**src/rtl/onehot_sequencer.sv**
```systemverilog
// onehot_sequencer: parametrised one-hot channel sequencer for register clock
// enables or display-digit selects. It supports per-channel dwell, ascending or
// descending rotation, pause, direct load, and a single-sweep mode with a
// busy/done handshake. All outputs are registered.
//
// Optional build macro SEQ_BLANK_EN: break-before-make blanking. When it is
// defined and DWELL >= 2, saida is forced to zero for the first cycle after
// every advance or load. When it is undefined, no blanking logic is built.
module onehot_sequencer #(
  parameter int N     = 4,  // channel count, >= 2
  parameter int IDX_W = 2,  // ceil(log2(N))
  parameter int DWELL = 1,  // cycles per channel, >= 1
  parameter int CNT_W = 4   // dwell counter width, 2**CNT_W >= DWELL
) (
  input  logic             clk,
  input  logic             rst,
  input  logic             en,
  input  logic             dir,
  input  logic             mode,
  input  logic             start,
  input  logic             load,
  input  logic [IDX_W-1:0] load_idx,
  output logic [N-1:0]     saida,
  output logic [IDX_W-1:0] idx,
  output logic             wrap,
  output logic             busy,
  output logic             done
);

  typedef enum logic {
    IDLE = 1'b0,
    RUN  = 1'b1
  } state_t;

  localparam logic [IDX_W-1:0] IDX_LAST   = IDX_W'(N - 1);
  localparam logic [IDX_W:0]   N_EXT      = (IDX_W + 1)'(N);
  localparam logic [CNT_W-1:0] DWELL_LAST = CNT_W'(DWELL - 1);
  localparam logic [N-1:0]     ONE        = N'(1);

  state_t           state, state_nx;
  logic [IDX_W-1:0] idx_nx;
  logic [CNT_W-1:0] dwell_cnt, dwell_nx;
  logic [IDX_W-1:0] sweep_cnt, sweep_nx;
  logic [N-1:0]     saida_nx;
  logic             wrap_nx, done_nx, advance;
  logic             step_ok, load_ok;

  // A load is honoured only when it targets an existing channel. This keeps a
  // non-power-of-two N from ever reaching an idx value >= N.
  assign load_ok = load && ({1'b0, load_idx} < N_EXT);

  // Stepping runs freely in continuous mode, and only during RUN in sweep mode.
  assign step_ok = en && (!mode || state == RUN);

  // Next-state logic: load beats advance, and the FSM tracks sweep progress.
  always_comb begin
    // NOTE: every signal driven here gets a default first, so no latch is inferred.
    state_nx = state;
    idx_nx   = idx;
    dwell_nx = dwell_cnt;
    sweep_nx = sweep_cnt;
    wrap_nx  = 1'b0;
    done_nx  = 1'b0;
    advance  = 1'b0;

    if (load_ok) begin
      idx_nx   = load_idx;
      dwell_nx = '0;
    end else if (step_ok) begin
      if (dwell_cnt == DWELL_LAST) begin
        advance  = 1'b1;
        dwell_nx = '0;
        if (!dir) begin
          if (idx == IDX_LAST) begin
            idx_nx  = '0;
            wrap_nx = 1'b1;
          end else begin
            idx_nx = idx + IDX_W'(1);
          end
        end else begin
          if (idx == '0) begin
            idx_nx  = IDX_LAST;
            wrap_nx = 1'b1;
          end else begin
            idx_nx = idx - IDX_W'(1);
          end
        end
      end else begin
        dwell_nx = dwell_cnt + CNT_W'(1);
      end
    end

    unique case (state)
      IDLE: begin
        if (mode && start) begin
          state_nx = RUN;
          sweep_nx = '0;
          dwell_nx = '0;
        end
      end
      RUN: begin
        if (!mode) begin
          // Leaving sweep mode aborts the sweep silently.
          state_nx = IDLE;
        end else if (advance) begin
          if (sweep_cnt == IDX_LAST) begin
            // The N-th advance brings idx back to its start value.
            state_nx = IDLE;
            sweep_nx = '0;
            done_nx  = 1'b1;
          end else begin
            sweep_nx = sweep_cnt + IDX_W'(1);
          end
        end
      end
      default: state_nx = IDLE;
    endcase

`ifdef SEQ_BLANK_EN
    saida_nx = ((DWELL >= 2) && (advance || load_ok)) ? '0 : (ONE << idx_nx);
`else
    saida_nx = ONE << idx_nx;
`endif
  end

  // State and output registers; reset puts channel 0 on the output immediately.
  always_ff @(posedge clk or posedge rst) begin
    // NOTE: sequential state uses non-blocking assignments only, so every
    // register samples the pre-edge values of the others.
    if (rst) begin
      state     <= IDLE;
      idx       <= '0;
      saida     <= ONE;
      dwell_cnt <= '0;
      sweep_cnt <= '0;
      wrap      <= 1'b0;
      busy      <= 1'b0;
      done      <= 1'b0;
    end else begin
      state     <= state_nx;
      idx       <= idx_nx;
      saida     <= saida_nx;
      dwell_cnt <= dwell_nx;
      sweep_cnt <= sweep_nx;
      wrap      <= wrap_nx;
      busy      <= (state_nx == RUN);
      done      <= done_nx;
    end
  end

endmodule

```
**config.mk**
```make
export PLATFORM = asap7
export DESIGN_NAME = onehot_sequencer
export DESIGN_NICKNAME = d
export VERILOG_FILES = /design/src/rtl/onehot_sequencer.sv
export SDC_FILE = /design/constraint.sdc
export NUM_CORES = 1
export LEC_CHECK = 0
export BUFFER_PORTS_ARGS = -buffer_cell BUFx4_ASAP7_75t_R
export CORE_MARGIN = 1.5
export CORE_UTILIZATION = 45
export CORNER = TC
export DETAILED_ROUTE_END_ITERATION = 12
export GPL_ROUTABILITY_DRIVEN = 0
export PLACE_DENSITY = 0.71
export SYNTH_ARGS = -nofsm -noshare
export SYNTH_HDL_FRONTEND = slang
export SYNTH_SLANG_ARGS = --single-unit
```
**constraint.sdc**
```tcl
# times in ps, capacitances in fF
create_clock -name clk -period 210 [get_ports clk]
set_input_delay 0 -clock clk [delete_from_list [all_inputs] [get_ports clk]]
set_output_delay 0 -clock clk [all_outputs]
set_load 5 [all_outputs]
```
---- Word-level counts from Yosys, hierarchy flattened ----
Index checks and enable logic that the tools add are counted.
storage, ports and cells
  register bits ........................... 15
  input port bits ......................... 9
  output and inout bits ................... 9
  word-level logic and storage cells ...... 59
cells by class
  add/sub/neg operators ................... 4
  equal/unequal tests ..................... 5
  shift-type cells ........................ 1
  muxes and demuxes ....................... 34
  bitwise gates (word level) .............. 1
  reductions and logical operators ........ 7
operators by type and width
  cell                 number
  $mux 2               10
  $mux 4               5
  $mux 1               17
  $add 2x1->2 const B  2
  $add 4x1->4 const B  1
  $eq 2x2->1 const B   2
  $logic_not 4->1      1
  $ne 2x2->1 const B   2
  $pmux 2 s2           1
  $shl 1x2->4 const A  1
  $reduce_and 3->1     1
  $logic_and 1x1->1    2
  $logic_not 2->1      1
  $ne 2x1->1 const B   1
  $pmux 1 s2           1
  $sub 2x1->2 const B  1
  $logic_not 1->1      1
  $logic_or 1x1->1     1
  $not 1->1            1

---- Logic depth before layout (Yosys ltp) ----
Gate-level depths: netlist of the first run.
  depth in word-level cells ............... 8
  mapped depth ............................ 6
  gate-level depth less buffers ........... 5

---- Worst setup path before layout of the first run ----
OpenSTA, ideal clock, no wires.
  path type ............................... register -> register
  start point ............................. register idx[0]
  end point ............................... register saida[2]
  library setup time ...................... 18.5 ps
  arrival time ............................ 213.5 ps
  required time ........................... 191.5 ps
  slack ................................... -22.0 ps
  stages on the path, launching flop included .. 6
  path buffers ............................ 0
  clock period less this slack ............ 232.0 ps
  cell sequence ........................... DFFASRHQNx1 XOR2x2 XNOR2x2 AO221x2 INVx4 AND2x4
on the way
  word-level cells in the longest chain between the ends .. 7
  elaborated cells between the ends (all ways) .. 11
  classes of those cells .................. 2 x add/sub; 1 x eq/ne; 1 x shift; 6 x mux; 1 x reduce/logical
RTL lines
  item                                 line    source
  from (decl)                          24      output logic [IDX_W-1:0] idx,
  from (signal assigned)               141     idx <= idx_nx;
  $add 2x1->2 (tied with other cells)  78      idx_nx = idx + IDX_W'(1);
  $mux 2, on equally long branches     74, 81
  $mux 2 *                             73      if (!dir) begin
  $mux 2 *                             70      if (dwell_cnt == DWELL_LAST) begin
  $mux 2 *                             69      end else if (step_ok) begin
  $mux 2 *                             66      if (load_ok) begin
  via idx_nx[1]                        41      logic [IDX_W-1:0] idx_nx;
  $shl 1x2->4 *                        122     saida_nx = ONE << idx_nx;
  via saida_nx[2]                      44      logic [N-1:0] saida_nx;
  to (signal assigned)                 142     saida <= saida_nx;
  to (decl)                            23      output logic [N-1:0] saida,
The timed path passes the listed nets; every way through them passes the cells marked *.
A chain may end at the register's enable or synchronous reset.

---- Final worst setup path of the first run ----
  start point ............................. register dwell_cnt[3]
  end point ............................... register saida[0]
on the way
  word-level cells in the longest chain between the ends .. 5
RTL lines
  item                    line  source
  from (decl)             42    logic [CNT_W-1:0] dwell_cnt, dwell_nx;
  from (signal assigned)  143   dwell_cnt <= dwell_nx;
  $logic_not 4->1         70
  $mux 2                  70
  $mux 2                  69
  $mux 2                  66
  $shl 1x2->4             122
  via saida_nx[0]         44
The timed path passes the listed nets, and every way through them passes these cells.

==> impl_metrics.env, run 1 <==
export IMPL_vias_per_cell=5.006
export IMPL_power_density_nw_per_um2=11390
export IMPL_hold_violations=0
export IMPL_wl_per_cell_um=1.200
export IMPL_synth_cell_area_sq_um=11.50
export IMPL_grt_max_degree=16
export IMPL_path_class="flop to flop"
export IMPL_period_share_pct=108.8
export IMPL_grt_pass1_wl_um=341
export IMPL_cp_arrival_ps=255
export IMPL_grt_remaining_overflow=0
export IMPL_first_global_vias=811
export IMPL_synth_common_cells="INVx1 (17), DFFASRHQNx1 (15), AND2x2 (8)"
export IMPL_worstPathRequired_ps=237
export IMPL_die_y_um=8.056
export IMPL_syn_inst=79
export IMPL_sequentialPowerShare_pct=35.4
export IMPL_ant_nets=0
export IMPL_grt_setup_unrepaired="true"
export IMPL_coreArea_sq_um=24.41
export IMPL_ios=18
export IMPL_initial_utilization_pct=47.13
export IMPL_drtPass1Iterations=2
export IMPL_ys_types=24
export IMPL_routed_via_count=826
export IMPL_clkSinkCount=15
export IMPL_swShare_pct=32.45
export IMPL_p_clk_share_pct=32.0
export IMPL_syn_mean_instance_area_sq_um=0.1456
export IMPL_num_nets_final=139
export IMPL_finClkSkew_ps=3.057
export IMPL_startpoint_type="flop"
export IMPL_worst_pin_slew_ps=124.8
export IMPL_cts_clk_slew_worst_paths_ps=27
export IMPL_synth_seq_cells=15
export IMPL_crit_path_end_kind="flop"
export IMPL_grt_total_usage_pct=3.994
export IMPL_whs_ps=2.524
export IMPL_wl_um=198
export IMPL_violations="setup timing"
export IMPL_post_synth_main_area_contributors="DFFASRHQNx1 (49%), INVx1 (6.5%), AND2x2 (6.1%)"
export IMPL_async_reset_ff_share_pct=100.0
export IMPL_yosysTopAreaCellShare_pct=49.43
export IMPL_dp_hpwl_um=160.4
export IMPL_maxSlewViolCount=0
export IMPL_status="complete, but fails checks"
export IMPL_synth_main_ff_cell="DFFASRHQNx1"
export IMPL_cts_tree="done"
export IMPL_hold_path_class="input port to flop"
export IMPL_syn_to_final_growth_pct=45.50
export IMPL_drt_iter0_drc=12
export IMPL_die_area_sq_um=64.90
export IMPL_h_tree_depth=1
export IMPL_peakVddDrop_uv=5257
export IMPL_portBuffers=17
export IMPL_finalSetupViolations=10
export IMPL_clk_latency_ps=43
export IMPL_fill_cells=136
export IMPL_multi_input_area_sq_um=4.943
export IMPL_cp_max_fo=6
export IMPL_ctsRootBufferMaster="BUFx2"
export IMPL_fin_ws_ps=-18.43
export IMPL_period_needed_ps=228.4
export IMPL_utilization_pct=68.58
export IMPL_drc_errors=0
export IMPL_yosysTopAreaCell="DFFASRHQNx1"
export IMPL_die_x_um=8.056
export IMPL_combPwrFrac_pct=32.6
export IMPL_cts_max_path_buffers=2
export IMPL_yosysWarnings=1
export IMPL_diodes=0
export IMPL_pre_cts_ws_ps=-14.90
export IMPL_drive_gt1_share_pct=48.06
export IMPL_p_switching_mw=0.06189
export IMPL_power_internal_mw=0.1288
export IMPL_fmax_ghz=4.378
export IMPL_slew_limit_headroom_pct=61.00
export IMPL_seq_area_sq_um=5.686
export IMPL_synth_seq_area_share_pct=49.43
export IMPL_max_cap_violations=0
export IMPL_synth_most_common_cell="INVx1"
export IMPL_p_leak_nw=12.88
export IMPL_cts_inserted_buffers=3
export IMPL_rows=18
==> per-stage QoR <==
step                      area (sq um)  setup TNS (ps)  cells  total power [mW]
after floorplan                  12.31          -108.0     93            0.1103
after global placement           15.70          -59.37    153            0.1289
after detailed placement         15.70          -74.67    153            0.1296
after CTS                        16.74          -96.65    165            0.1921
after global routing             16.74          -139.4    165            0.1982
final                            16.74          -95.29    165            0.1907
==> layer usage <==
| layer | routed length, um | global-route usage [%] |
|---|---|---|
| M7 | 0 | 0 |
| M6 | 0 | 0 |
| M5 | 16 | 2.583 |
| M4 | 17 | 1.736 |
| M3 | 93 | 7.829 |
| M2 | 70 | 7.500 |
==> kinds of logic after synthesis <==
family	Yosys count	share of synthesized area, %
buffers and inverters	20	8.745
AND/OR/NAND/NOR	28	24.59
XOR/XNOR	4	5.577
flip-flops	15	49.43
AO/OA/AOI/OAI	11	11.28
other	1	0.3802
==> power by group through the flow <==
stage                     sequential (mW)  combinational (mW)  clock [mW]
after floorplan                    0.0695              0.0408           0
after global placement             0.0692              0.0597           0
after detailed placement           0.0694              0.0602           0
after CTS                          0.0675              0.0625      0.0620
after global routing               0.0678              0.0649      0.0655
final                              0.0675              0.0622      0.0610
==> placed cells by master, fill, tap and decap left out <==
| cell | count |
|---|---|
| AND2x2 | 8 |
| AND2x4 | 2 |
| AND3x1 | 5 |
| AND4x1 | 2 |
| AND4x2 | 2 |
| AND5x1 | 1 |
| AND5x2 | 1 |
| AO21x1 | 2 |
| AO221x2 | 2 |
| AOI21x1 | 1 |
| BUFx10 | 1 |
| BUFx2 | 9 |
| BUFx3 | 10 |
| BUFx4 | 17 |
| DFFASRHQNx1 | 15 |
| INVx1 | 16 |
| INVx2 | 1 |
| INVx4 | 2 |
| NAND2x1 | 2 |
| NAND3x1 | 1 |
| NOR2x1 | 1 |
| OA211x2 | 1 |
| OA21x2 | 1 |
| OAI21x1 | 4 |
| OR3x1 | 2 |
| OR5x2 | 1 |
| TIEHIx1 | 15 |
| XNOR2x2 | 1 |
| XOR2x2 | 3 |
==> worst paths after layout <==
kind	start	slack, ps	end	cells past startpoint
worst max-delay path	dwell_cnt[3]$_DFF_PP0_	-18	saida[0]$_DFF_PP1_	4
worst min-delay path	load_idx[1]	3	idx[1]$_DFF_PP0_	4
worst max register to register	dwell_cnt[3]$_DFF_PP0_	-18	saida[0]$_DFF_PP1_	4
worst min register to register	sweep_cnt[1]$_DFFE_PP0P_	72	done$_DFF_PP0_	2
max in group asynchronous	rst	145	saida[0]$_DFF_PP1_	3
min in group asynchronous	rst	6	wrap$_DFF_PP0_	3
==> registers in the layout, summed over array words and instances, names as in the netlist <==
register,cells
done,1
dwell_cnt,4
wrap,1
state,1
sweep_cnt,2
idx,2
saida,4
==> repair_timing <==
action,in CTS,in global routing
setup endpoints to repair,8,11
setup buffers,2,0
pin swaps,8,7
endpoints found under the hold margin,23,0
gates resized for setup,0,0
hold buffers,6,0
==> critical path: stages, from the launching register on <==
cell and delay (ps):
DFFASRHQNx1 64, AND4x2 49, AND4x1 37, AO221x2 40, AND2x2 22
==> cell type report <==
cell class                 count  area share, %
clock buffer                   4          2.526
timing repair buffer          33          18.21
sequential                    15          33.97
inverter                      19          5.575
multi-input combinational     43          29.53
tie                           15          3.920
tap                           36          6.272
(Power assumes the default switching activity.)
==> inputs of run 2 (changes only) <==
Settings changed: SKIP_CTS_REPAIR_TIMING from default to 1.
==> run 2 against run 1 <==
Effect of this change:
- the flow still finishes with violations (setup timing)
- count of clock-buffer cells in the layout did not move
- highest routed layer unchanged
- largest power group unchanged
- fmax fell by 0.53%
- cell count fell by 0.61%
==> impl_metrics.env, run 2 (same netlist as run 1, synthesis figures left out) <==
export IMPL_status="complete, but fails checks"
export IMPL_violations="setup timing"
export IMPL_rows=18
export IMPL_dr_wl_m3_um=92
export IMPL_wl_um=197
export IMPL_drc_errors=0
export IMPL_layout_commonest_cell="BUFx4"
export IMPL_grt_pass1_wl_um=329
export IMPL_p_leak_nw=12.71
export IMPL_whs_ps=2.912
export IMPL_final_cell_mix="BUFx4 (17), INVx1 (16), DFFASRHQNx1 (15), TIEHIx1 (15)"
export IMPL_maxSlewViolCount=0
export IMPL_slowest_delay_ps=64
export IMPL_initial_utilization_pct=47.13
export IMPL_grt_setup_unrepaired="true"
export IMPL_routed_via_count=827
export IMPL_drive_gt1_share_pct=47.66
export IMPL_syn_to_final_growth_pct=44.74
export IMPL_dp_hpwl_um=160.4
export IMPL_period_needed_ps=229.7
export IMPL_finClkSkew_ps=3.198
export IMPL_wl_m2_um=70
export IMPL_drtPass1Iterations=2
export IMPL_die_y_um=8.056
export IMPL_grt_remaining_overflow=0
export IMPL_die_x_um=8.056
export IMPL_design_area_sq_um=16.65
export IMPL_cts_max_path_buffers=2
export IMPL_reg_top3="dwell_cnt: 4 flops, saida: 4 flops"
export IMPL_rrSetupSlack_ps=-20
export IMPL_finalSetupViolations=8
export IMPL_crit_path_end_kind="flop"
export IMPL_cts_clk_slew_worst_paths_ps=27
export IMPL_hold_path_class="input port to flop"
export IMPL_diodes=0
export IMPL_cp_max_fo=6
export IMPL_clkSinkCount=15
export IMPL_ios=18
export IMPL_ant_nets=0
export IMPL_num_nets_final=138
export IMPL_ctsRootBufferMaster="BUFx2"
export IMPL_fill_cells=142
export IMPL_cp_arrival_ps=257
export IMPL_peakVddDrop_uv=5256
export IMPL_worstPathRequired_ps=237
export IMPL_fmax_ghz=4.354
export IMPL_path_class="flop to flop"
export IMPL_grt_total_usage_pct=3.843
export IMPL_startpoint_type="flop"
export IMPL_coreArea_sq_um=24.41
export IMPL_placed_area_sq_um=15.70
export IMPL_drt_iter0_drc=15
export IMPL_h_tree_depth=1
export IMPL_hold_violations=0
export IMPL_clk_latency_ps=43
export IMPL_max_cap_violations=0
export IMPL_crit_chain="AND4x2 -> AND4x1 -> AO221x2 -> AND2x2"
export IMPL_pre_cts_ws_ps=-14.90
export IMPL_power_density_nw_per_um2=11430
export IMPL_setup_tns_ps=-100.9
export IMPL_wl_per_cell_um=1.201
export IMPL_utilization_pct=68.22
export IMPL_multi_input_area_sq_um=4.943
export IMPL_dr_wl_m4_um=17
export IMPL_cts_inserted_buffers=3
export IMPL_die_area_sq_um=64.90
export IMPL_fin_ws_ps=-19.66
export IMPL_portBuffers=17
export IMPL_vias_per_cell=5.043
export IMPL_slew_limit_headroom_pct=61.06
export IMPL_seq_area_sq_um=5.686
export IMPL_worst_pin_slew_ps=124.6
export IMPL_period_share_pct=109.4
export IMPL_grt_max_degree=16
export IMPL_first_global_vias=775
export IMPL_cts_tree="done"
export IMPL_cp_slowest_cell="DFFASRHQNx1"
==> run 2: where the power goes <==
part	switching, mW	internal, mW
clock network	0.0264	0.0345
logic	0.0318	0.0301
registers	0.00364	0.0639
==> run 2: per-stage QoR <==
step,instances,power (mW)
4_1_cts,157,0.1900
3_3_place_gp,153,0.1289
2_1_floorplan,93,0.1103
5_1_grt,164,0.1979
6_report,164,0.1904
3_5_place_dp,153,0.1296
==> run 2: final cells by class <==
cell class,count,share of cell area [%]
tie,15,3.940
timing repair buffer,32,17.78
multi-input combinational,43,29.68
sequential,15,34.15
inverter,19,5.604
tap,36,6.305
clock buffer,4,2.539
==> run 2: critical path: cells and delay by family (launching register included) <==
family / cells / cell delay, ps
AND/OR/NAND/NOR: 3 / 109
flip-flops: 1 / 64
AO/OA/AOI/OAI: 1 / 40
==> run 2: routing by layer <==
metal	track usage (%)	share of wire, %	up-vias
M1	-	-	339
M2	7.278	36	425
M3	7.501	47	46
M4	1.736	8.6	17
M5	2.394	8.1	0
M6	0	0	0
M7	0	0	-
==> run 2: final timing paths <==
path | endpoint | cells after the start | startpoint
worst max-delay path | saida[0]$_DFF_PP1_ | 4 | dwell_cnt[3]$_DFF_PP0_
worst min-delay path | idx[1]$_DFF_PP0_ | 4 | load_idx[1]
worst max register to register | saida[0]$_DFF_PP1_ | 4 | dwell_cnt[3]$_DFF_PP0_
worst min register to register | done$_DFF_PP0_ | 2 | sweep_cnt[1]$_DFFE_PP0P_
max in group asynchronous | saida[0]$_DFF_PP1_ | 3 | rst
min in group asynchronous | wrap$_DFF_PP0_ | 3 | rst
